## src/rtl/csa_resolver.sv

```systemverilog
// Final carry-propagate stage: resolves a carry-save (sum, cout<<1) pair into binary, CHUNK bits per cycle.
// Optional CSA_RESOLVE_CARRY_EN adds the 2-bit out_carry port with the overflow bits of the exact sum.
module csa_resolver #(
    parameter int WIDTH = 32,
    parameter int CHUNK = 8
) (
    input  logic             clk,
    input  logic             rst,
    input  logic             in_valid,
    output logic             in_ready,
    input  logic [WIDTH-1:0] in_sum,
    input  logic [WIDTH-1:0] in_cout,
    output logic             out_valid,
    input  logic             out_ready,
    output logic [WIDTH-1:0] out_result
`ifdef CSA_RESOLVE_CARRY_EN
    ,
    output logic [1:0]       out_carry
`endif
);

    localparam int NCHUNK = WIDTH / CHUNK;
    localparam int IDXW   = (NCHUNK > 1) ? $clog2(NCHUNK) : 1;
`ifdef CSA_RESOLVE_CARRY_EN
    localparam int OPW    = WIDTH + 2;
`else
    // Without the overflow port the top two operand bits feed nothing.
    localparam int OPW    = WIDTH;
`endif

    typedef enum logic [1:0] {IDLE, ADD, DONE} state_t;

    state_t            state_q, state_d;
    logic [OPW-1:0]    a_q, a_d, b_q, b_d;
    logic [IDXW-1:0]   idx_q, idx_d;
    logic              carry_q, carry_d;
    logic [WIDTH-1:0]  res_q, res_d;
    logic [CHUNK-1:0]  a_ch, b_ch;
    logic [CHUNK:0]    chunk_sum;
    logic              last;
`ifdef CSA_RESOLVE_CARRY_EN
    logic [1:0]        ovf_q, ovf_d;
`endif

    assign last = (idx_q == IDXW'(NCHUNK - 1));

    always_ff @(posedge clk or posedge rst) begin
        if (rst) begin
            state_q <= IDLE;
            a_q     <= '0;
            b_q     <= '0;
            idx_q   <= '0;
            carry_q <= 1'b0;
            res_q   <= '0;
`ifdef CSA_RESOLVE_CARRY_EN
            ovf_q   <= '0;
`endif
        end else begin
            state_q <= state_d;
            a_q     <= a_d;
            b_q     <= b_d;
            idx_q   <= idx_d;
            carry_q <= carry_d;
            res_q   <= res_d;
`ifdef CSA_RESOLVE_CARRY_EN
            ovf_q   <= ovf_d;
`endif
        end
    end

    always_comb begin
        state_d = state_q;
        case (state_q)
            IDLE:    if (in_valid) state_d = ADD;
            ADD:     if (last) state_d = DONE;
            DONE:    if (out_ready) state_d = IDLE;
            default: state_d = IDLE;
        endcase
    end

    // Chunk select by loop so every part-select has a constant base.
    always_comb begin
        a_ch = '0;
        b_ch = '0;
        for (int k = 0; k < NCHUNK; k++) begin
            if (idx_q == IDXW'(k)) begin
                a_ch = a_q[k*CHUNK +: CHUNK];
                b_ch = b_q[k*CHUNK +: CHUNK];
            end
        end
        chunk_sum = {1'b0, a_ch} + {1'b0, b_ch} + {{CHUNK{1'b0}}, carry_q};
    end

    always_comb begin
        a_d     = a_q;
        b_d     = b_q;
        idx_d   = idx_q;
        carry_d = carry_q;
        res_d   = res_q;
`ifdef CSA_RESOLVE_CARRY_EN
        ovf_d   = ovf_q;
`endif
        case (state_q)
            IDLE: begin
                if (in_valid) begin
                    a_d     = OPW'(in_sum);
                    b_d     = OPW'({in_cout, 1'b0});
                    idx_d   = '0;
                    carry_d = 1'b0;
                end
            end
            ADD: begin
                for (int k = 0; k < NCHUNK; k++) begin
                    if (idx_q == IDXW'(k)) res_d[k*CHUNK +: CHUNK] = chunk_sum[CHUNK-1:0];
                end
                carry_d = chunk_sum[CHUNK];
                idx_d   = last ? '0 : idx_q + 1'b1;
`ifdef CSA_RESOLVE_CARRY_EN
                if (last) begin
                    ovf_d   = a_q[OPW-1:WIDTH] + b_q[OPW-1:WIDTH] + {1'b0, chunk_sum[CHUNK]};
                    carry_d = 1'b0;
                end
`endif
            end
            default: ;
        endcase
    end

    always_comb begin
        in_ready   = (state_q == IDLE);
        out_valid  = (state_q == DONE);
        out_result = res_q;
`ifdef CSA_RESOLVE_CARRY_EN
        out_carry  = ovf_q;
`endif
    end

endmodule
```

## config.mk

```make
export PLATFORM = asap7
export DESIGN_NAME = csa_resolver
export DESIGN_NICKNAME = d
export VERILOG_FILES = /design/src/rtl/csa_resolver.sv
export SDC_FILE = /design/constraint.sdc
export NUM_CORES = 1
export LEC_CHECK = 0
export ABC_AREA = 1
export BUFFER_PORTS_ARGS = -buffer_cell BUFx2_ASAP7_75t_R
export CORE_UTILIZATION = 50
export CORNER = TC
export DETAILED_ROUTE_END_ITERATION = 10
export PLACE_DENSITY_LB_ADDON = 0.3
export SLEW_MARGIN = 25
export SYNTH_ARGS = -nofsm -noshare
export SYNTH_HDL_FRONTEND = slang
export SYNTH_SLANG_ARGS = --single-unit
```

## constraint.sdc

```tcl
# times in ps, capacitances in fF
create_clock -name clk -period 505 [get_ports clk]
set_input_delay 50.5 -clock clk [delete_from_list [all_inputs] [get_ports clk]]
set_output_delay 50.5 -clock clk [all_outputs]
set_load 2 [all_outputs]
```

==> results.toml, run 1 <==
[sta]
maxSlewHeadroom_pct = 46.2
holdWs_ps = 8.15
setup_tns_ps = 0
worst_slew_pin_slew_ps = 172
fmax_mhz = 2080
finalSetupViolCount = 0
finalHoldViolCount = 0
maxSlewViolCount = 0
rsz0062_at_grt = "no"
fin_skew_ps = 5.71
post-route-period-util_pct = 95.2
min_period_ps = 481

[cells_and_area]
utilization_pct = 64.1
layout_common_cells = "BUFx2 (165), DFFASRHQNx1 (100), TIEHIx1 (100)"
finalNetCount = 856
fin_area_sq_um = 95.5
fillers = 763
seqCellArea_sq_um = 37.9
multiInputGateArea_sq_um = 31.8
diodes = 0
drive_gt1_share_pct = 30.9
area_growth_pct = 26.4
final_common_cell = "BUFx2"

[setup_path]
cp.required_ps = 556
crit_path_start_kind = "register"
cp-end-kind = "register"
path_max_fanout = 12
r2r_setup_slack_ps = 24
cp.arrival_ps = 532
rr_startpoint = "idx_q[1]"
crit_type = "reg2reg"
r2r_cells = 14
reg2reg_to = "out_result[20]"

[detailed_routing]
dr.pass1.iters = 4
post-route-drc-count = 0
vias = 5369
vias_per_cell = 6.10
drt_wl_total_mm = 1.49
first_iter_violations = 163
wl_per_cell_microns = 1.69
ant_nets = 0

[cts]
ctsLongestPathBuffers = 2
cts_tree = "done"
postCtsSetupRepairBufs = 0
clkTransAtPathRegs_ps = 30
h-tree-depth = 3
worstSkewPairLatency_ps = 69
cts_sinks = 100
cts_resized = 0
cts_buffers = 9
clockRootBuffer = "BUFx4"

[die]
dieWidth_microns = 14.3
die_area_sq_um = 204
pin_count = 102
dieHeight_microns = 14.3
start_util_pct = 50.7
rows = 45
core_sq_um = 149

[global_route]
overflow = 0
grt_max_degree = 128
grt_pass1_vias = 5188
grt_pass1_wl_mm = 2.43
grt_usage_pct = 9.16

[synth]
synth_seq_area_share_pct = 50.2
syn_area_sq_um = 75.5
synthArstFlopShare_pct = 100
yosys_warnings = 1
synth_top_area_cell = "DFFASRHQNx1"
syn_avg_cell_area_sq_um = 0.143
synth_top_cell_area_share_pct = 50.2
syn-instance-count = 527
yosys_most_used_dff = "DFFASRHQNx1"
synth_cell_types = 34
synthTopCellsByArea = "DFFASRHQNx1 (50%), NOR2x1 (11%), AO21x1 (9.4%), AOI21x1 (4.6%), INVx1 (4.6%)"
yosys_register_bits = 100

[run_status]
outcome = "completed"

[placement]
place_hpwl_mm = 1.10
dpl_cell_area_sq_um = 88.3
numPortBuffers = 100
gp_congestion = 0.572

[job]
cap_violations = 0

[pwr]
power_w = 0.00157
leakage_nw = 60.4
vdd_ir_drop_max_mv = 4.88
power_density_mw_per_mm2 = 16500

[min_path]
hp-class = "in2async"
[state kept, by name, summed over array words and instances, names as in the netlist]
signal / flops
a_q: 32
out_result: 32
b_q: 31
idx_q: 2
state_q: 2
carry_q: 1
[layout make-up]
type | count | area share, %
multi-input cells | 321 | 33.3
repair buffers | 172 | 14.1
clock buffers | 10 | 1.04
tie cells | 100 | 4.58
flip-flops and latches | 100 | 39.7
well taps | 90 | 2.75
clock inverters | 5 | 0.687
inverters | 82 | 3.86
[timing repair]
action | in CTS | in global routing
hold buffers | 63 | 1
setup endpoints to repair | 0 | 0
hold endpoints to repair | 63 | 1
[where the power goes]
group	switching, W	internal (W)	leakage (nW)	total, W
clock	0.0000793	0.0000396	1.67	0.000119
combinational	0.000553	0.000420	41.4	0.000973
sequential	0.0000816	0.000400	17.3	0.000482
[synthesized netlist by cell type, types with 2 or more instances]
library cell and number:
DFFASRHQNx1 100, NOR2x1 98, AO21x1 81, INVx1 79, AOI21x1 30, NAND2x1 22
BUFx2 17, OA21x2 16, AND2x2 15, OAI21x1 11, OR2x2 7, XOR2x2 7
AND3x1 6, AOI22x1 6, BUFx6f 4, OAI22x1 4, AO221x1 2, AO22x1 2
FAx1 2, INVx3 2, NOR2x2 2, XNOR2x2 2
[critical path: stages (launching register included)]
cell and delay [ps]:
DFFASRHQNx1 97, NOR2x2 42, BUFx3 44, INVx3 27
OAI21x1 18, OAI21x1 21, INVx1 18, FAx1 35
INVx1 18, MAJx2 31, INVx1 8, OA21x2 26
XOR2x2 36, NAND2x1 14, OA21x2 24
[logic make-up after synthesis]
| kind of cell | share of synthesized area (%) |
|---|---|
| AOI/OAI and AO/OA | 21.1 |
| and+or+nand+nor | 18.1 |
| buffers and inverters | 7.72 |
| DFF | 50.2 |
| xor gates and xnor gates | 2.14 |
| adders and majority gates | 0.714 |
| other | 0.0579 |
[per-layer routing]
metal	vias to the layer above	routed length [microns]	GRT usage, %
M1	2073	-	-
M2	2916	536	19.7
M3	315	751	18.7
M4	65	129	2.52
M5	0	68	3.87
M6	0	0	0
M7	-	0	0
[stage by stage]
| stage | setup slack, ps | std cells |
|---|---|---|
| floorplan | 71.6 | 626 |
| global placement | 38.0 | 799 |
| detailed placement | 31.8 | 799 |
| CTS | 26.3 | 877 |
| global route | 6.57 | 880 |
| finish | 24.0 | 880 |
[worst max-delay path by stage]
stage                     startpoint              to  slack, ps  depth (start not counted)
after floorplan             idx_q[0]  out_result[12]         72                         15
after global placement      idx_q[0]  out_result[12]         38                         14
after detailed placement    idx_q[0]  out_result[12]         32                         14
after CTS                   idx_q[0]  out_result[20]         26                         14
after global routing        idx_q[0]  out_result[12]          7                         14
final                       idx_q[1]  out_result[20]         24                         14
(Power assumes the default switching activity.)
==> run 2, diff against run 1 <==
--- a/config.mk
+++ b/config.mk
@@ -6,7 +6,7 @@
 export NUM_CORES = 1
 export LEC_CHECK = 0
 export ABC_AREA = 1
-export BUFFER_PORTS_ARGS = -buffer_cell BUFx2_ASAP7_75t_R
+export BUFFER_PORTS_ARGS = -buffer_cell BUFx4_ASAP7_75t_R
 export CORE_UTILIZATION = 50
 export CORNER = TC
 export DETAILED_ROUTE_END_ITERATION = 10
==> run 2 against run 1 <==
  * Setup slack lost 1.2 ps
  * First-iteration DRC count fell by 41%
  * Register-to-register slack about the same
  * Via count fell by 7.6%
  * Utilization down 1.1 points
  * Hold slack worse by 0.96 ps
==> results.toml, run 2 (same netlist as run 1, synthesis figures left out) <==
[setup_path]
cp.arrival_ps = 531
crit_top_cell = "INVx1"
cp_num_cells = 14
rr_startpoint = "idx_q[0]"
cp-end-kind = "register"
crit_buf_inv = 4
r2r_cells = 14
cp_cell_sequence = "INVx3, NAND2x2, OAI22x1, AO221x1, FAx1, INVx1, FAx1, INVx1, MAJx2, INVx1, OA21x2, XOR2x2, NAND2x1, OA21x2"
r2r_setup_slack_ps = 23
crit_start = "idx_q[0]"
reg2reg_to = "out_result[12]"
crit_path_start_kind = "register"
path_max_fanout = 7
crit_end = "out_result[12]"
critPathTopFamily = "compound AO/OA/AOI/OAI gates"
slowest_stage = "DFFASRHQNx1"
cp.required_ps = 554
critical_path.max_stage_delay_ps = 93
crit_type = "reg2reg"

[cts]
clkTransAtPathRegs_ps = 28
ctsHoldBuffers = 0
clockRootBuffer = "BUFx4"
cts_tree = "done"
ctsLongestPathBuffers = 2
cts_sinks = 100
h-tree-depth = 3
cts_resized = 0
worstSkewPairLatency_ps = 67
cts_buffers = 9
postCtsSetupRepairBufs = 0

[global_route]
grt_pass1_wl_mm = 2.34
grt_max_degree = 128
grt_usage_pct = 8.83
overflow = 0
grt_pass1_vias = 4868

[sta]
rsz0062_at_grt = "no"
fin_skew_ps = 4.98
maxSlewViolCount = 0
maxSlewHeadroom_pct = 52.3
worst_slew_pin_slew_ps = 153
post-route-period-util_pct = 95.5
finalHoldViolCount = 0
fmax_mhz = 2070
finalSetupViolCount = 0
setup_tns_ps = 0
min_period_ps = 482

[cells_and_area]
drive_gt1_share_pct = 24.8
final_common_cell = "BUFx4"
area_growth_pct = 24.1
layout_common_cells = "BUFx4 (109), DFFASRHQNx1 (100), TIEHIx1 (100)"
diodes = 0
finalNetCount = 792

[min_path]
hp-start = "in_cout[2]"
hp-class = "in2reg"

[job]
cap_violations = 0

[detailed_routing]
vias_per_cell = 6.08
vias = 4960
drt_wl_total_mm = 1.44
dr.pass1.iters = 3
ant_nets = 0
wl_per_cell_microns = 1.76
first_iter_violations = 96
post-route-drc-count = 0

[die]
start_util_pct = 50.7
core_sq_um = 149
dieWidth_microns = 14.3
rows = 45
dieHeight_microns = 14.3
pin_count = 102
die_area_sq_um = 204

[placement]
gp_congestion = 0.591
numPortBuffers = 100
place_hpwl_mm = 1.11

[run_status]
outcome = "completed"
==> run 2: worst reg2reg max path: cells and delay by family (launching register included) <==
family,cells,stage delay [ps]
AO/OA/AOI/OAI,4,108
XOR/XNOR,1,36
adder cells (fa/ha/maj),3,101
buffers and inverters,4,82
flip-flops,1,92
AND/OR/NAND/NOR,2,46
==> run 2: layout make-up <==
| type | count | area [sq um] |
|---|---|---|
| Fill cell | 797 | 55.2 |
| Sequential cell | 100 | 37.9 |
| Multi-Input combinational cell | 321 | 31.8 |
| Timing Repair Buffer | 108 | 11.7 |
| Tie cell | 100 | 4.37 |
| Inverter | 82 | 3.69 |
| Tap cell | 90 | 2.62 |
| Clock buffer | 12 | 1.44 |
| Clock inverter | 3 | 0.248 |
==> run 2: worst min-delay path by stage <==
stage                endpoint  slack, ps  cells after the start
6_report               b_q[3]          7                      2
5_1_grt               b_q[12]        0.9                      2
4_1_cts                a_q[1]          5                      2
3_5_place_dp   out_result[23]         70                      3
3_3_place_gp   out_result[29]         70                      3
2_1_floorplan          a_q[0]         58                      1
==> run 2: stage by stage <==
step | instance area, sq um | setup WS, ps | hold slack (ps) | utilization (%) | instances
6_report | 93.8 | 22.8 | 7.19 | 63.0 | 816
5_1_grt | 93.8 | 2.32 | 0.940 | 63.0 | 816
4_1_cts | 92.9 | 22.7 | 5.13 | 62.4 | 814
3_5_place_dp | 91.2 | 28.1 | 69.8 | 61.2 | 799
3_3_place_gp | 91.2 | 37.5 | 69.9 | 61.2 | 799
2_1_floorplan | 79.9 | 71.6 | 58.4 | - | 626
==> run 2: per-layer routing <==
layer	routed length, microns	GRT usage, %	share of wire, %	up-vias
M1	-	-	-	1943
M2	522	19.0	36	2668
M3	733	17.8	51	283
M4	115	2.73	8.0	64
M5	64	3.79	4.5	2
M6	0	0	0	0
M7	0	0	0	-
Power of run 2 is not shown: default switching activity piles up to over one toggle a cycle in this logic, so the estimate is an artifact.
